This design was run with a modified .lib file in place of the original IHP SG13G2 PDK's. Gate delays, capacitances and power were changed (see the excerpt below), so these are not the results of the original IHP SG13G2. The PDK's .lef, .gds and wire RC files are unchanged.

### config.mk
export PLATFORM = ihp-sg13g2
export DESIGN_NAME = sel_rr_pipe
export DESIGN_NICKNAME = d
export VERILOG_FILES = /design/src/rtl/sel_rr_pipe.sv
export SDC_FILE = /design/constraint.sdc
export NUM_CORES = 1
export LEC_CHECK = 0
export BUFFER_PORTS_ARGS = -buffer_cell sg13g2_buf_4
export CAP_MARGIN = 5
export CORE_UTILIZATION = 49
export CTS_BUF_LIST = sg13g2_buf_2 sg13g2_buf_4 sg13g2_buf_8
export DETAILED_ROUTE_END_ITERATION = 10
export LIB_FILES = /design/modified/sg13g2_stdcell_typ_1p20V_25C.lib
export PLACE_DENSITY = 0.84
export SLEW_MARGIN = 10
export SYNTH_ARGS = -nofsm -noshare
export SYNTH_HDL_FRONTEND = slang
export SYNTH_SLANG_ARGS = --single-unit
### constraint.sdc
create_clock -name clk -period 2.64 [get_ports clk]
set_clock_uncertainty 0.05 [all_clocks]
set_input_delay 0.396 -clock clk [delete_from_list [all_inputs] [get_ports clk]]
set_output_delay 0.396 -clock clk [all_outputs]
set_load 0.01 [all_outputs]
### src/rtl/sel_rr_pipe.sv
// CHANNELS-way registered selector with valid/ready handshake: fixed select or round-robin arbitration.
// Optional SEL_RR_PIPE_STALL_CNT_EN adds a saturating 16-bit stall counter on oStall.
module sel_rr_pipe #(
    parameter int WIDTH    = 32,
    parameter int CHANNELS = 8,
    parameter int SEL_W    = 3
) (
    input  logic                      clk,
    input  logic                      rst,
    input  logic [CHANNELS*WIDTH-1:0] iC,
    input  logic [CHANNELS-1:0]       iValid,
    output logic [CHANNELS-1:0]       oReady,
    input  logic                      iMode,
    input  logic [SEL_W-1:0]          iS,
    output logic [WIDTH-1:0]          oZ,
    output logic [SEL_W-1:0]          oSel,
    output logic                      oValid,
    input  logic                      iReady
`ifdef SEL_RR_PIPE_STALL_CNT_EN
   ,output logic [15:0]               oStall
`endif
);

    logic [WIDTH-1:0] oz_q, oz_d;
    logic [SEL_W-1:0] osel_q, osel_d;
    logic             ovalid_q, ovalid_d;
    logic [SEL_W-1:0] last_q, last_d;

    logic [SEL_W-1:0] cand;
    logic             cand_vld;
    logic             can_load;
    logic             xfer;
    logic [WIDTH-1:0] sel_data;
    int               idx;

    // Round-robin search starts one past the last granted channel and wraps.
    always_comb begin
        cand     = '0;
        cand_vld = 1'b0;
        idx      = 0;
        if (!iMode) begin
            if (int'(iS) < CHANNELS) begin
                cand     = iS;
                cand_vld = 1'b1;
            end
        end else begin
            for (int i = 1; i <= CHANNELS; i++) begin
                idx = (int'(last_q) + i) % CHANNELS;
                if (!cand_vld && iValid[idx]) begin
                    cand     = SEL_W'(idx);
                    cand_vld = 1'b1;
                end
            end
        end
    end

    always_comb begin
        sel_data = '0;
        for (int k = 0; k < CHANNELS; k++) begin
            if (cand == SEL_W'(k)) begin
                sel_data = iC[k*WIDTH +: WIDTH];
            end
        end
    end

    assign can_load = !ovalid_q || iReady;
    assign oReady   = (can_load && cand_vld) ? (CHANNELS'(1) << cand) : '0;
    assign xfer     = |(oReady & iValid);

    always_comb begin
        oz_d     = oz_q;
        osel_d   = osel_q;
        ovalid_d = ovalid_q;
        last_d   = last_q;
        if (xfer) begin
            oz_d     = sel_data;
            osel_d   = cand;
            ovalid_d = 1'b1;
            if (iMode) begin
                last_d = cand;
            end
        end else if (ovalid_q && iReady) begin
            ovalid_d = 1'b0;
        end
    end

    always_ff @(posedge clk or posedge rst) begin
        if (rst) begin
            oz_q     <= '0;
            osel_q   <= '0;
            ovalid_q <= 1'b0;
            last_q   <= SEL_W'(CHANNELS - 1);
        end else begin
            oz_q     <= oz_d;
            osel_q   <= osel_d;
            ovalid_q <= ovalid_d;
            last_q   <= last_d;
        end
    end

    assign oZ     = oz_q;
    assign oSel   = osel_q;
    assign oValid = ovalid_q;

`ifdef SEL_RR_PIPE_STALL_CNT_EN
    logic [15:0] stall_q, stall_d;

    // Any accepted word clears the count; otherwise a held word counts up and saturates.
    always_comb begin
        stall_d = stall_q;
        if (ovalid_q && iReady) begin
            stall_d = '0;
        end else if (ovalid_q && stall_q != 16'hFFFF) begin
            stall_d = stall_q + 16'd1;
        end
    end

    always_ff @(posedge clk or posedge rst) begin
        if (rst) begin
            stall_q <= '0;
        end else begin
            stall_q <= stall_d;
        end
    end

    assign oStall = stall_q;
`endif

endmodule

### ihp-sg13g2_excerpts/config.mk
# From ihp-sg13g2/config.mk (excerpt)
# A value set with ?= is a default, which the design's own settings replace.
export DONT_USE_CELLS += \
sg13g2_lgcp_1 \
sg13g2_sighold \
sg13g2_slgcp_1 \
sg13g2_dfrbp_2
export MIN_ROUTING_LAYER    ?= Metal2
export MAX_ROUTING_LAYER    ?= Metal5
### ihp-sg13g2_excerpts/tech.lef
# From ihp-sg13g2/lef/sg13g2_tech.lef (excerpt)
LAYER Metal1
  TYPE ROUTING ;
  DIRECTION HORIZONTAL ;
  PITCH 0.42 ;
  WIDTH 0.16 ;
END Metal1
LAYER Metal2
  TYPE ROUTING ;
  DIRECTION VERTICAL ;
  PITCH 0.48 ;
  WIDTH 0.20 ;
END Metal2
LAYER Metal3
  TYPE ROUTING ;
  DIRECTION HORIZONTAL ;
  PITCH 0.42 ;
  WIDTH 0.20 ;
END Metal3
LAYER Metal4
  TYPE ROUTING ;
  DIRECTION VERTICAL ;
  PITCH 0.48 ;
  WIDTH 0.20 ;
END Metal4
LAYER Metal5
  TYPE ROUTING ;
  DIRECTION HORIZONTAL ;
  PITCH 0.42 ;
  WIDTH 0.20 ;
END Metal5
# From ihp-sg13g2/lef/sg13g2_stdcell.lef (excerpt)
SITE CoreSite
  CLASS CORE ;
  SIZE 0.48 BY 3.78 ;
END CoreSite
### ihp-sg13g2_excerpts/setRC.tcl
# From ihp-sg13g2/setRC.tcl (excerpt)
# Resistance in kohm and capacitance in pF, per um of wire. Final timing uses extracted values instead.
set_layer_rc -layer Metal2 -resistance 2.53519E-03 -capacitance 1.69121E-04
set_layer_rc -layer Metal3 -resistance 1.54329E-03 -capacitance 1.82832E-04
set_layer_rc -layer Metal4 -resistance 6.31424E-04 -capacitance 1.66454E-04
set_layer_rc -layer Metal5 -resistance 6.84051E-04 -capacitance 8.57431E-05
set_wire_rc -signal -resistance 2.07259E-03 -capacitance 1.73072E-04
set_wire_rc -clock -resistance 2.48603E-03 -capacitance 1.44812E-04
### ihp-sg13g2_excerpts/modified/cells.lib
/* Modified .lib (not the original IHP SG13G2 values) */
/* An excerpt, not the whole library; the values are the modified ones that the flow read. Cells:
   for some kinds of gate, the type with the most total area after synthesis of the first run. Some
   cells of the worst setup path after synthesis of the first run are included. Some of that path's
   arcs have their delay table, with only the index points near the path's slews and loads. Of an
   arc's conditions, only those that set its delay on the path are kept. The other tables are
   samples, cut to their first index points. Everything else is left out. */
/* /design/modified/sg13g2_stdcell_typ_1p20V_25C.lib (modified) */
library (sg13g2_stdcell_typ_1p20V_25C) {
  delay_model : table_lookup;
  capacitive_load_unit (1,pf);
  leakage_power_unit : "1pW";
  time_unit : "1ns";
  voltage_unit : "1V";
  nom_voltage : 1.2;
  power_lut_template (POWER_7x7ds1) {
    variable_1 : input_transition_time;
    variable_2 : total_output_net_capacitance;
  }
  lu_table_template (TIMING_DELAY_7x7ds1) {
    variable_1 : input_net_transition;
    variable_2 : total_output_net_capacitance;
  }
  power_lut_template (passive_POWER_7x1ds1) {
    variable_1 : input_transition_time;
  }
  cell (sg13g2_a22oi_1) {
    area : 10.8486;
    cell_leakage_power : 233.293;
    pin (Y) {
      direction : "output";
      function : "!((A1*A2)+(B1*B2))";
      max_capacitance : 0.3;
      timing () {
        related_pin : "B2";
        timing_sense : negative_unate;
        timing_type : combinational;
        when : "(A1 * !A2)";
        cell_rise (TIMING_DELAY_7x7ds1) {
          index_1 ("0.0186, 0.0966");
          index_2 ("0.001, 0.0234");
          values ( \
            "0.0469217, 0.17404", \
            "0.0736496, 0.207987" \
          );
        }
      }
      internal_power () {
        related_pin : "B2";
        rise_power (POWER_7x7ds1) {
          index_1 ("0.0186, 0.0966");
          index_2 ("0.001, 0.0234");
          values ( \
            "0.00174652, 0.00191144", \
            "0.00156779, 0.00175883" \
          );
        }
      }
    }
    pin (A1) {
      direction : "input";
      capacitance : 0.00297947;
      rise_capacitance : 0.00295735;
      fall_capacitance : 0.00300158;
    }
    pin (A2) {
      direction : "input";
      capacitance : 0.00297186;
      rise_capacitance : 0.00302118;
      fall_capacitance : 0.00292256;
    }
    pin (B1) {
      direction : "input";
      capacitance : 0.00291636;
      rise_capacitance : 0.00304805;
      fall_capacitance : 0.00278467;
    }
    pin (B2) {
      direction : "input";
      capacitance : 0.00289477;
      rise_capacitance : 0.00295564;
      fall_capacitance : 0.00283392;
    }
  }
  cell (sg13g2_and2_1) {
    area : 9.072;
    cell_leakage_power : 173.389;
    pin (X) {
      direction : "output";
      function : "(A*B)";
      max_capacitance : 0.3;
      timing () {
        related_pin : "A";
        timing_sense : positive_unate;
        timing_type : combinational;
        cell_rise (TIMING_DELAY_7x7ds1) {
          index_1 ("0.0186, 0.0966, 0.174");
          index_2 ("0.001, 0.0234");
          values ( \
            "0.0470712, 0.0959082", \
            "0.0699259, 0.119454", \
            "0.0849238, 0.135038" \
          );
        }
      }
    }
    pin (A) {
      direction : "input";
      capacitance : 0.00305107;
      rise_capacitance : 0.00305324;
      fall_capacitance : 0.00304889;
    }
    pin (B) {
      direction : "input";
      capacitance : 0.00304334;
      rise_capacitance : 0.0031074;
      fall_capacitance : 0.00297929;
    }
  }
  cell (sg13g2_buf_2) {
    area : 9.072;
    pin (X) {
      direction : "output";
      function : "A";
      max_capacitance : 0.6;
      timing () {
        related_pin : "A";
        timing_sense : positive_unate;
        timing_type : combinational;
        cell_fall (TIMING_DELAY_7x7ds1) {
          index_1 ("0.0186, 0.0966");
          index_2 ("0.001, 0.0468, 0.078");
          values ( \
            "0.0641001, 0.128696, 0.165591", \
            "0.102195, 0.168156, 0.205141" \
          );
        }
      }
    }
    pin (A) {
      direction : "input";
      capacitance : 0.00227876;
      rise_capacitance : 0.00231681;
      fall_capacitance : 0.0022407;
    }
  }
  cell (sg13g2_buf_8) {
    area : 23.5872;
    cell_leakage_power : 1039.04;
    pin (X) {
      direction : "output";
      function : "A";
      max_capacitance : 2.4;
    }
    pin (A) {
      direction : "input";
      capacitance : 0.00745223;
      rise_capacitance : 0.0075767;
      fall_capacitance : 0.00732777;
    }
  }
  cell (sg13g2_dfrbpq_1) {
    area : 48.9888;
    cell_leakage_power : 775.984;
    pin (Q) {
      direction : "output";
      function : "IQ";
      max_capacitance : 0.3;
      timing () {
        related_pin : "CLK";
        timing_sense : non_unate;
        timing_type : rising_edge;
        cell_rise (TIMING_DELAY_7x7ds1) {
          index_1 ("0.0186, 0.0966");
          index_2 ("0.001, 0.0234, 0.039");
          values ( \
            "0.121923, 0.172814, 0.2066", \
            "0.151229, 0.202568, 0.236445" \
          );
        }
      }
    }
    pin (CLK) {
      direction : "input";
      capacitance : 0.00332362;
      rise_capacitance : 0.00356322;
      fall_capacitance : 0.00304408;
      internal_power () {
        rise_power (passive_POWER_7x1ds1) {
          index_1 ("0.0186, 0.0966");
          values ( \
            "0.0107154, 0.0103407" \
          );
        }
      }
    }
    pin (D) {
      direction : "input";
      capacitance : 0.00170354;
      rise_capacitance : 0.00169144;
      fall_capacitance : 0.00171566;
    }
    pin (RESET_B) {
      direction : "input";
      capacitance : 0.00610399;
      rise_capacitance : 0.00611591;
      fall_capacitance : 0.00609406;
    }
    ff (IQ,IQN) {
      clear : "RESET_B'";
      clocked_on : "CLK";
      next_state : "D";
    }
  }
  cell (sg13g2_inv_1) {
    area : 5.4432;
    cell_leakage_power : 98.285;
    pin (Y) {
      direction : "output";
      function : "!(A)";
      max_capacitance : 0.3;
      timing () {
        related_pin : "A";
        timing_sense : negative_unate;
        timing_type : combinational;
        cell_fall (TIMING_DELAY_7x7ds1) {
          index_1 ("0.0186, 0.0966");
          index_2 ("0.001, 0.0234");
          values ( \
            "0.0176966, 0.0642119", \
            "0.0353189, 0.104886" \
          );
        }
      }
    }
    pin (A) {
      direction : "input";
      capacitance : 0.00309685;
      rise_capacitance : 0.00315274;
      fall_capacitance : 0.00304097;
    }
  }
  cell (sg13g2_mux2_1) {
    area : 18.144;
    cell_leakage_power : 253.729;
    pin (X) {
      direction : "output";
      function : "(!S*A0)+(S*A1)";
      max_capacitance : 0.3;
      timing () {
        related_pin : "A1";
        timing_sense : positive_unate;
        timing_type : combinational;
        cell_fall (TIMING_DELAY_7x7ds1) {
          index_1 ("0.0186, 0.0966, 0.174");
          index_2 ("0.001, 0.0234, 0.039");
          values ( \
            "0.0872942, 0.154591, 0.188357", \
            "0.115808, 0.183993, 0.217934", \
            "0.137429, 0.207527, 0.241716" \
          );
        }
      }
      internal_power () {
        related_pin : "S";
        rise_power (POWER_7x7ds1) {
          index_1 ("0.0186, 0.0966");
          index_2 ("0.001, 0.0234");
          values ( \
            "0.00735218, 0.00766047", \
            "0.0072782, 0.00757085" \
          );
        }
      }
    }
    pin (A0) {
      direction : "input";
      capacitance : 0.00333666;
      rise_capacitance : 0.00338761;
      fall_capacitance : 0.0032857;
    }
    pin (A1) {
      direction : "input";
      capacitance : 0.00346153;
      rise_capacitance : 0.00351228;
      fall_capacitance : 0.00341078;
    }
    pin (S) {
      direction : "input";
      capacitance : 0.00606037;
      rise_capacitance : 0.00611591;
      fall_capacitance : 0.00600484;
    }
  }
  cell (sg13g2_nand2_1) {
    area : 7.2576;
    cell_leakage_power : 86.9328;
    pin (Y) {
      direction : "output";
      function : "!(A*B)";
      max_capacitance : 0.3;
      timing () {
        related_pin : "A";
        timing_sense : negative_unate;
        timing_type : combinational;
        cell_rise (TIMING_DELAY_7x7ds1) {
          index_1 ("0.0186, 0.0966");
          index_2 ("0.001, 0.0234");
          values ( \
            "0.0190831, 0.0729627", \
            "0.0367127, 0.108791" \
          );
        }
      }
    }
    pin (A) {
      direction : "input";
      capacitance : 0.00308795;
      rise_capacitance : 0.00313257;
      fall_capacitance : 0.00304332;
    }
    pin (B) {
      direction : "input";
      capacitance : 0.00318659;
      rise_capacitance : 0.00331275;
      fall_capacitance : 0.00306041;
    }
  }
  cell (sg13g2_nor2_1) {
    area : 7.2576;
    cell_leakage_power : 88.7281;
    pin (Y) {
      direction : "output";
      function : "!(A+B)";
      max_capacitance : 0.3;
    }
    pin (A) {
      direction : "input";
      capacitance : 0.00370963;
      rise_capacitance : 0.00367486;
      fall_capacitance : 0.0037444;
    }
    pin (B) {
      direction : "input";
      capacitance : 0.00356125;
      rise_capacitance : 0.00365118;
      fall_capacitance : 0.00347131;
    }
  }
  cell (sg13g2_nor4_2) {
    area : 21.7728;
    pin (Y) {
      direction : "output";
      function : "!(A+B+C+D)";
      max_capacitance : 0.6;
      timing () {
        related_pin : "C";
        timing_sense : negative_unate;
        timing_type : combinational;
        cell_rise (TIMING_DELAY_7x7ds1) {
          index_1 ("0.0186, 0.0966");
          index_2 ("0.001, 0.0468, 0.078");
          values ( \
            "0.117107, 0.469128, 0.705213", \
            "0.147411, 0.502565, 0.739365" \
          );
        }
      }
      timing () {
        related_pin : "D";
        timing_sense : negative_unate;
        timing_type : combinational;
        cell_fall (TIMING_DELAY_7x7ds1) {
          index_1 ("0.0966, 0.174, 0.3294");
          index_2 ("0.001, 0.0468");
          values ( \
            "0.0605197, 0.157375", \
            "0.0763295, 0.202292", \
            "0.0952586, 0.269486" \
          );
        }
      }
    }
    pin (A) {
      direction : "input";
      capacitance : 0.00702583;
      rise_capacitance : 0.00694467;
      fall_capacitance : 0.00710699;
    }
    pin (B) {
      direction : "input";
      capacitance : 0.00697494;
      rise_capacitance : 0.00695377;
      fall_capacitance : 0.00699609;
    }
    pin (C) {
      direction : "input";
      capacitance : 0.00691991;
      rise_capacitance : 0.00695418;
      fall_capacitance : 0.00688564;
    }
    pin (D) {
      direction : "input";
      capacitance : 0.00675144;
      rise_capacitance : 0.00697679;
      fall_capacitance : 0.0065261;
    }
  }
  cell (sg13g2_o21ai_1) {
    area : 9.072;
    cell_leakage_power : 216.554;
    pin (Y) {
      direction : "output";
      function : "!((A1+A2)*B1)";
      max_capacitance : 0.3;
      timing () {
        related_pin : "B1";
        timing_sense : negative_unate;
        timing_type : combinational;
        when : "(!A1 * A2)";
        cell_fall (TIMING_DELAY_7x7ds1) {
          index_1 ("0.0966, 0.174");
          index_2 ("0.001, 0.0234");
          values ( \
            "0.0538846, 0.17315", \
            "0.0654743, 0.208591" \
          );
        }
      }
    }
    pin (A1) {
      direction : "input";
      capacitance : 0.00306811;
      rise_capacitance : 0.0031524;
      fall_capacitance : 0.00298382;
    }
    pin (A2) {
      direction : "input";
      capacitance : 0.00303995;
      rise_capacitance : 0.00321006;
      fall_capacitance : 0.00286983;
    }
    pin (B1) {
      direction : "input";
      capacitance : 0.00292076;
      rise_capacitance : 0.00300265;
      fall_capacitance : 0.00283887;
    }
  }
  cell (sg13g2_or2_1) {
    area : 9.072;
    cell_leakage_power : 176.938;
    pin (X) {
      direction : "output";
      function : "(A+B)";
      max_capacitance : 0.3;
      timing () {
        related_pin : "A";
        timing_sense : positive_unate;
        timing_type : combinational;
        cell_rise (TIMING_DELAY_7x7ds1) {
          index_1 ("0.0186, 0.0966, 0.174");
          index_2 ("0.001, 0.0234");
          values ( \
            "0.057494, 0.124788", \
            "0.095401, 0.163229", \
            "0.119847, 0.188561" \
          );
        }
      }
    }
    pin (A) {
      direction : "input";
      capacitance : 0.00254281;
      rise_capacitance : 0.00253308;
      fall_capacitance : 0.00255254;
    }
    pin (B) {
      direction : "input";
      capacitance : 0.00236603;
      rise_capacitance : 0.00241943;
      fall_capacitance : 0.00231263;
    }
  }
  cell (sg13g2_xnor2_1) {
    area : 14.5152;
    cell_leakage_power : 260.988;
    pin (Y) {
      direction : "output";
      function : "!(A^B)";
      max_capacitance : 0.3;
      timing () {
        related_pin : "A";
        timing_sense : non_unate;
        timing_type : combinational;
        cell_rise (TIMING_DELAY_7x7ds1) {
          index_1 ("0.0186, 0.0966");
          index_2 ("0.001, 0.0234, 0.039");
          values ( \
            "0.0663632, 0.227426, 0.337143", \
            "0.0999641, 0.266671, 0.376832" \
          );
        }
      }
    }
    pin (A) {
      direction : "input";
      capacitance : 0.0062964;
      rise_capacitance : 0.00633358;
      fall_capacitance : 0.00625923;
    }
    pin (B) {
      direction : "input";
      capacitance : 0.00569891;
      rise_capacitance : 0.00572276;
      fall_capacitance : 0.00567505;
    }
  }
}
The following results are with the modified .lib, not the original.
## Use of the excerpt's cells after synthesis of the first run

Instances and area:

| cell | count | area of all instances (um^2) |
|---|---|---|
| mux2_1 | 125 | 2268.0 |
| dfrbpq_1 | 39 | 1910.6 |
| a22oi_1 | 83 | 900.4 |
| buf_8 | 26 | 613.3 |
| nand2_1 | 21 | 152.4 |
| nor2_1 | 20 | 145.2 |
| and2_1 | 15 | 136.1 |
| buf_2 | 14 | 127.0 |
| o21ai_1 | 13 | 117.9 |
| nor4_2 | 4 | 87.1 |
| inv_1 | 14 | 76.2 |
| or2_1 | 4 | 36.3 |
| xnor2_1 | 1 | 14.5 |
| types not in the excerpt (22) | 171 | 2389.6 |
| all cells | 550 | 8974.5 |

## Cell delays on the worst setup path before layout of the first run

OpenSTA, ideal clock, no wires.

| start of the path | value |
|---|---|
| kind | input port to output port |
| arrival at the input port | 0.3960 ns |

Arcs:

| cell | pins | edge in and out | input transition (ns) | fanout | output load (pF) | cell delay (ns) | arrival at the output (ns) |
|---|---|---|---|---|---|---|---|
| buf_2 | A to X | fall to fall | 0.0000 | 7 | 0.0221 | 0.0846 | 0.4806 |
| mux2_1 | A1 to X | fall to fall | 0.0481 | 1 | 0.0073 | 0.1172 | 0.5978 |
| buf_8 | A to X | fall to fall | 0.0431 | 7 | 0.0304 | 0.0894 | 0.6872 |
| nor4_2 | C to Y | fall to rise | 0.0291 | 1 | 0.0070 | 0.1672 | 0.8544 |
| nor4_2 | D to Y | rise to fall | 0.1556 | 4 | 0.0122 | 0.1018 | 0.9562 |
| nor4_1 | A to Y | fall to rise | 0.0723 | 1 | 0.0030 | 0.2012 | 1.1573 |
| o21ai_1 | B1 to Y | rise to fall | 0.1504 | 2 | 0.0059 | 0.0916 | 1.2490 |
| a22oi_1 | B2 to Y | fall to rise | 0.0718 | 1 | 0.0076 | 0.1039 | 1.3529 |
| buf_8 | A to X | rise to rise | 0.0990 | 9 | 0.0366 | 0.1140 | 1.4669 |
| nor2b_2 | B_N to Y | rise to rise | 0.0367 | 1 | 0.0076 | 0.1368 | 1.6037 |
| buf_8 | A to X | rise to rise | 0.0660 | 8 | 0.0280 | 0.0940 | 1.6976 |
| buf_2 | A to X | rise to rise | 0.0310 | 10 | 0.0298 | 0.1115 | 1.8091 |
| inv_1 | A to Y | rise to fall | 0.0748 | 2 | 0.0075 | 0.0487 | 1.8578 |
| nor2_1 | A to Y | fall to rise | 0.0352 | 1 | 0.0100 | 0.1283 | 1.9861 |

| end of the path | value |
|---|---|
| arrival | 1.9861 ns |
| data required time | 2.1940 ns |
| setup slack | 0.2079 ns |

The following results are with the modified .lib, not the original.
==> results by group, run 1 <==
Worst setup path
  – Startpoint class of the critical path: register
  – R2R Setup Slk: about 0.061 ns
  – Maximum fanout along the worst path: 7
  – Worst reg2reg path startpoint: last_q[1]
  – Arrival time worst endpoint: about 2.7 ns
  – RR Endpoint: oZ[10]
  – Worst setup path category: register to register
  – Capture point of the critical path: oZ[10]
  – Data required time at the worst endpoint: 2.73 ns
  – Worst Setup SP: last_q[1]
  – Setup crit end kind: register
  – Depth of the worst register-to-register path: 15

Timing
  – Maximum operating frequency: 387.8 MHz
  – Headroom to the max-slew limit: around nine tenths
  – Max-slew violation count: 0
  – Min Clock Period, post-route: 2.579 ns
  – Setup-violating endpoint count in the final report: 0
  – Number of max-fanout violations in the final report: 0
  – Worst Tran Pin Value: between 0.3 and 0.4 ns
  – Unrepaired setup endpoints after global routing: yes
  – Final period utilization: 97.68%
  – Final TNS setup: 0 ns
  – Final hold violations: 0
  – Worst path setup slack after routing: 0.06136 ns

Drt
  – DRC violation total after the first TritonRoute iteration: 448
  – Final routed DRC violation total: 0
  – Metal3 wire length: 14.96 mm
  – First-pass detailed-route iteration total: 5
  – Wirelength per Cell: between 30 and 40 µm
  – Overall via count from detail_route: 6120
  – Antenna-violating nets left: 0
  – Metal4 layer wire length in the routed design: 2.052 mm
  – Metal2 layer wirelength in the final routing: 16.26 mm
  – Drt via density: about 6.5
  – Sum of routed wire length over all layers: 33.31 mm

Layout
  – Final standard cell count with taps included and fillers excluded: 935
  – Ratio of cells with drive above 1 in the final layout: 44.71%
  – Final net count: about 1200
  – Filler Cell Count: 736
  – Multi-input gate area: 5875 µm²
  – Antenna fix cells: 0
  – Final design instance area without fill: 13630 µm²
  – Layout overhead on the synthesized area: 51.82%
  – Register area: 1914 µm²

Power
  – Highest ir drop seen on vdd: 0.008994 V
  – Power density relative to cell area: 407.6 nW/µm²
  – Cell leakage power: roughly 0.56 µW

GRT
  – Via count of the first global-routing pass: 6101
  – Total global routing overflow: 0
  – Overall fraction of global-route tracks in use: 14.70%
  – Wire length of the first global-routing pass: 46.84 mm
  – Initial antenna violation count: 0
  – Pin count of the biggest net entering global routing: 9

Clocking
  – Clock tree from TritonCTS: done
  – TritonCTS buffer count: 9
  – Worst-Skew Late Latency: 0.23 ns
  – Reg clk slew, reported paths: 0.05 ns
  – Clock sinks: 39
  – Cell at the root of the clock tree: sg13g2_buf_4
  – CTS hold repair buffers: 0
  – Number of H-tree branching levels: 3
  – Buffers from clock root to sink, at most: 2

Synth
  – Sequential-to-total area share from yosys stat: 21.29%
  – Yosys reg bits: 39
  – Synthesis warning total: 1
  – Cells after synthesis: 550
  – Distinct cells, synth: 35
  – Cell area after technology mapping: around 9000 µm²
  – Post-synth net total: 821
  – Synth Area per Inst: 16.32 µm²

Flow run
  – Maxcap violations: 0

Place
  – Post-place setup slack: -0.07660 ns
  – Number of instances in the placed design: between 900 and 1000
  – Placer congestion estimate: 0.7208
  – Count of buffers from port buffering: 314
  – Detailed placer's ending HPWL: 28.85 mm
  – Placed cell areas: between 10000 and 15000 µm²

Floorplan
  – Number of rows in the core area: 35
  – Tap cell instance count: 0
  – Area enclosed by the die boundary: between 20000 and 30000 µm²
  – Placeable core area: 17840 µm²
  – Initial Util: 50.31%
  – Die height: 170.4 µm
  – Total I/O pin count: 315
  – Die boundary width: approximately 170 µm

Status
  – Run status: complete, no violations

Min path
  – Worst min path class: register to register
flip-flops by register name (all words and copies together), names as in the netlist:
| register | cells |
|---|---|
| oZ | 32 |
| last_q | 3 |
| oValid | 1 |
| oSel | 3 |
cell usage after synthesis (all sizes together):
cell type / n / area (µm²)
nand2b: 12 / 108.9
or4: 1 / 14.52
nor3: 10 / 112.5
nand4: 2 / 21.77
nor2b: 10 / 105.2
and4: 2 / 29.03
and3: 2 / 25.40
inv: 14 / 76.20
nor2: 21 / 156.0
a22oi: 83 / 900.4
mux4: 9 / 342.9
o21ai: 13 / 117.9
dfrbpq: 39 / 1911
nor4: 7 / 119.8
nand3b: 3 / 38.10
xnor2: 1 / 14.52
a21o: 36 / 457.2
and2: 15 / 136.1
mux2: 126 / 2288
nand3: 12 / 108.9
or2: 4 / 36.29
nand2: 21 / 152.4
a21oi: 37 / 460.9
a221oi: 4 / 58.06
buf: 66 / 1183
per-stage QoR:
stage	util, %	hold WS (ns)	power, µW
after global routing	76.38	0.2200	5886
after detailed placement	73.78	0.1988	5063
final	76.38	0.2103	5555
after global placement	73.78	0.1931	4956
after CTS	75.01	0.2123	5361
after floorplan	-	0.1994	4221
logic make-up after synthesis:
logic type | synth area share (%)
buffers and inverters | 14.03
xor gates and xnor gates | 0.1617
and+or+nand+nor | 12.98
muxes | 29.32
DFF | 21.29
AOI/OAI and AO/OA | 22.22
layer usage:
metal	global-route usage [%]	part of all wire [%]	up-vias
Metal4	0.2516	6.2	8
Metal2	36.64	49	2917
Metal3	23.35	45	328
Metal5	0	0.12	-
Metal1	-	-	2867
placed cells by master (no fill, tap or decap), types with 13 or more instances in the layout:
| cell type | instances |
|---|---|
| sg13g2_nor2_1 | 20 |
| sg13g2_a22oi_1 | 83 |
| sg13g2_a21o_1 | 35 |
| sg13g2_nand2_1 | 19 |
| sg13g2_buf_2 | 38 |
| sg13g2_mux2_1 | 122 |
| sg13g2_a21oi_2 | 24 |
| sg13g2_buf_4 | 327 |
| sg13g2_buf_1 | 83 |
| sg13g2_dfrbpq_1 | 37 |
| sg13g2_a21oi_1 | 13 |
| sg13g2_and2_1 | 15 |
| sg13g2_inv_1 | 14 |
| sg13g2_o21ai_1 | 13 |
worst max-delay path, cell delays in order, from the launching register on:
cell,delay [ns]
sg13g2_dfrbpq_2,0.19
sg13g2_buf_4,0.14
sg13g2_mux2_1,0.16
sg13g2_nor3_2,0.09
sg13g2_nor4_2,0.25
sg13g2_buf_2,0.16
sg13g2_or2_1,0.11
sg13g2_a21oi_1,0.06
sg13g2_o21ai_1,0.18
sg13g2_a21o_2,0.20
sg13g2_buf_1,0.13
sg13g2_buf_1,0.27
sg13g2_mux2_1,0.20
sg13g2_a22oi_1,0.11
sg13g2_a21oi_2,0.08
sg13g2_a21o_1,0.11
report_power, final:
| part | internal [µW] | total, µW | switching (µW) |
|---|---|---|---|
| logic | 1790 | 3970 | 2180 |
| clock network | 111 | 255 | 144 |
| registers | 1200 | 1330 | 126 |
repair_timing:
item	in CTS	in global routing
setup buffers	4	19
resized for setup	8	24
pin swaps	3	9
setup endpoints to repair	18	39
area by class of cell:
class	instances	area share, %
Inverter	14	0.5591
Timing Repair Buffer	441	41.23
Multi-Input combinational cell	431	43.10
Sequential cell	39	14.04
Clock buffer	10	1.065
worst min path at each step:
| stage | from | to | slack (ns) | cells past startpoint |
|---|---|---|---|---|
| 3_3_place_gp | oSel[2] | oSel[2] | 0.19 | 2 |
| 3_5_place_dp | oSel[2] | oSel[2] | 0.20 | 2 |
| 4_1_cts | oSel[2] | oSel[2] | 0.21 | 2 |
| 5_1_grt | oZ[9] | oZ[9] | 0.22 | 1 |
| 2_1_floorplan | oSel[2] | oSel[2] | 0.20 | 2 |
| 6_report | oZ[6] | oZ[6] | 0.21 | 1 |
(Power assumes the default switching activity.)
==> run 2: changes to the inputs <==
--- a/config.mk
+++ b/config.mk
@@ -6,12 +6,13 @@
 export NUM_CORES = 1
 export LEC_CHECK = 0
 export BUFFER_PORTS_ARGS = -buffer_cell sg13g2_buf_4
-export CAP_MARGIN = 5
+export CAP_MARGIN = 20
+export CORE_ASPECT_RATIO = 0.6
 export CORE_UTILIZATION = 49
 export CTS_BUF_LIST = sg13g2_buf_2 sg13g2_buf_4 sg13g2_buf_8
 export DETAILED_ROUTE_END_ITERATION = 10
 export LIB_FILES = /design/modified/sg13g2_stdcell_typ_1p20V_25C.lib
-export PLACE_DENSITY = 0.84
+export PLACE_DENSITY_LB_ADDON = 0.05
 export SLEW_MARGIN = 10
 export SYNTH_ARGS = -nofsm -noshare
 export SYNTH_HDL_FRONTEND = slang
The following results are with the modified .lib, not the original.
==> results by group, run 2 (synthesis results as in run 1) <==
Status
  – Run status: complete, no violations

Worst setup path
  – Worst setup path category: register to output port
  – Arrival time worst endpoint: 2.09 ns
  – Data required time at the worst endpoint: 2.19 ns
  – Maximum fanout along the worst path: 7
  – Startpoint class of the critical path: register
  – Setup crit end kind: output port

Layout
  – Largest register FFs: 32
  – Final net count: 1195
  – Multi-input gate area: a little under 6000 µm²
  – Layout overhead on the synthesized area: 52.22%
  – Filler Cell Count: 744
  – Most common library cell in the layout ignoring fill and taps: sg13g2_buf_4
  – Antenna fix cells: 0
  – Post-route core utilization: 76.85%
  – Ratio of cells with drive above 1 in the final layout: between 40% and 50%
  – Register area: around 1900 µm²
  – Final design instance area without fill: 13670 µm²
  – Leading cell types in the layout, fill and taps excluded: sg13g2_buf_4 (323), sg13g2_mux2_1 (122), sg13g2_a22oi_1 (83)

Timing
  – Min Clock Period, post-route: roughly 2.5 ns
  – Worst Tran Pin Value: about 0.34 ns
  – Max-slew violation count: 0
  – Number of max-fanout violations in the final report: 0
  – Final hold violations: 0
  – Headroom to the max-slew limit: 86.51%
  – Unrepaired setup endpoints after global routing: yes
  – Maximum operating frequency: 394.5 MHz
  – Final period utilization: 96.03%
  – Setup-violating endpoint count in the final report: 0

Clocking
  – Clock tree from TritonCTS: done
  – Cell at the root of the clock tree: sg13g2_buf_8
  – Number of H-tree branching levels: 3
  – Worst-Skew Late Latency: 0.17 ns
  – CTS hold repair buffers: 0
  – TritonCTS buffer count: 9
  – Buffers from clock root to sink, at most: 2
  – Clock sinks: 39
  – Reg clk slew, reported paths: 0.03 ns

Drt
  – Wirelength per Cell: roughly 36 µm
  – Final routed DRC violation total: 0
  – Overall via count from detail_route: 5889
  – DRC violation total after the first TritonRoute iteration: 455
  – First-pass detailed-route iteration total: 4
  – Sum of routed wire length over all layers: 33.07 mm
  – Antenna-violating nets left: 0
  – Drt via density: 6.380

Power
  – Cell leakage power: 0.5605 µW
  – Final total power: 5698 µW
  – Power density relative to cell area: 416.9 nW/µm²
  – Highest ir drop seen on vdd: between 0.006 and 0.007 V

GRT
  – Initial antenna violation count: 0
  – Via count of the first global-routing pass: 6094
  – Overall fraction of global-route tracks in use: ~14%
  – Total global routing overflow: 0
  – Pin count of the biggest net entering global routing: 9
  – Wire length of the first global-routing pass: 46.54 mm

Floorplan
  – Tap cell instance count: 0
  – Die height: 139.9 µm
  – Initial Util: roughly half
  – Total I/O pin count: 315
  – Number of rows in the core area: 27
  – Area enclosed by the die boundary: 29330 µm²
  – Placeable core area: 17780 µm²
  – Die boundary width: between 200 and 250 µm

Place
  – Placed cell areas: 13140 µm²
  – Detailed placer's ending HPWL: 28.73 mm
  – Placer congestion estimate: between 0.6 and 0.7
  – Count of buffers from port buffering: roughly 310

Flow run
  – Maxcap violations: 0

Min path
  – Worst min path class: register to register
-- run 2: changes by cell type in the layout (fill, tap and decap cells not counted), sizes merged --
cell,delta
buf,-12
-- run 2: critical path: stages (launching register included) --
cell and delay (ns):
sg13g2_dfrbpq_2 0.19, sg13g2_buf_8 0.11, sg13g2_mux2_1 0.18, sg13g2_nor3_2 0.09, sg13g2_nor4_2 0.34, sg13g2_buf_1 0.15, sg13g2_or2_1 0.09, sg13g2_and3_1 0.09
sg13g2_a22oi_1 0.10, sg13g2_buf_2 0.13, sg13g2_buf_1 0.09, sg13g2_nor2b_2 0.07, sg13g2_inv_1 0.05, sg13g2_nor2_1 0.09, sg13g2_buf_4 0.13
-- run 2: final timing paths --
check	startpoint	to	slack [ns]	cells after the start
worst min register to register	oZ[16]	oZ[16]	0.21	1
worst max register to register	last_q[1]	oZ[4]	0.11	15
max in group asynchronous	rst	oZ[15]	1.42	4
min in group asynchronous	rst	oZ[20]	0.53	2
worst min-delay path	oZ[16]	oZ[16]	0.21	1
worst max-delay path	last_q[1]	oReady[1]	0.10	14
-- run 2: layout make-up --
type / count / area share (%)
inverters: 14 / 0.5576
repair buffers: 429 / 40.88
clock buffers: 10 / 1.660
flip-flops and latches: 39 / 13.99
multi-input cells: 431 / 42.91
-- run 2: stage by stage --
step	TNS [ns]	worst slack [ns]	hold WS [ns]	std cells
final	0	0.1048	0.2091	923
after global routing	-1.012	-0.05146	0.2136	923
after CTS	0	0.02082	0.2095	914
after detailed placement	-2.398	-0.1171	0.2027	900
after global placement	-0.07767	-0.03097	0.1926	900
after floorplan	0	0.2079	0.1994	550
-- run 2: repair_timing --
action                     CTS  global route
resized for setup            3            41
setup endpoints to repair   30            44
pin swaps                    1             8
setup buffers                4             9
cloned                       0             0
-- run 2: layer usage --
layer	track usage [%]	wire (µm)	vias to the layer above
Metal5	0	32	-
Metal2	33.30	15720	2786
Metal3	24.13	15790	256
Metal1	-	-	2845
Metal4	0.7417	1535	2
-- run 2: power by group --
part / internal (µW) / switching [µW]
sequential: 1210 / 136
clock: 211 / 167
combinational: 1800 / 2170
total: 3220 / 2480
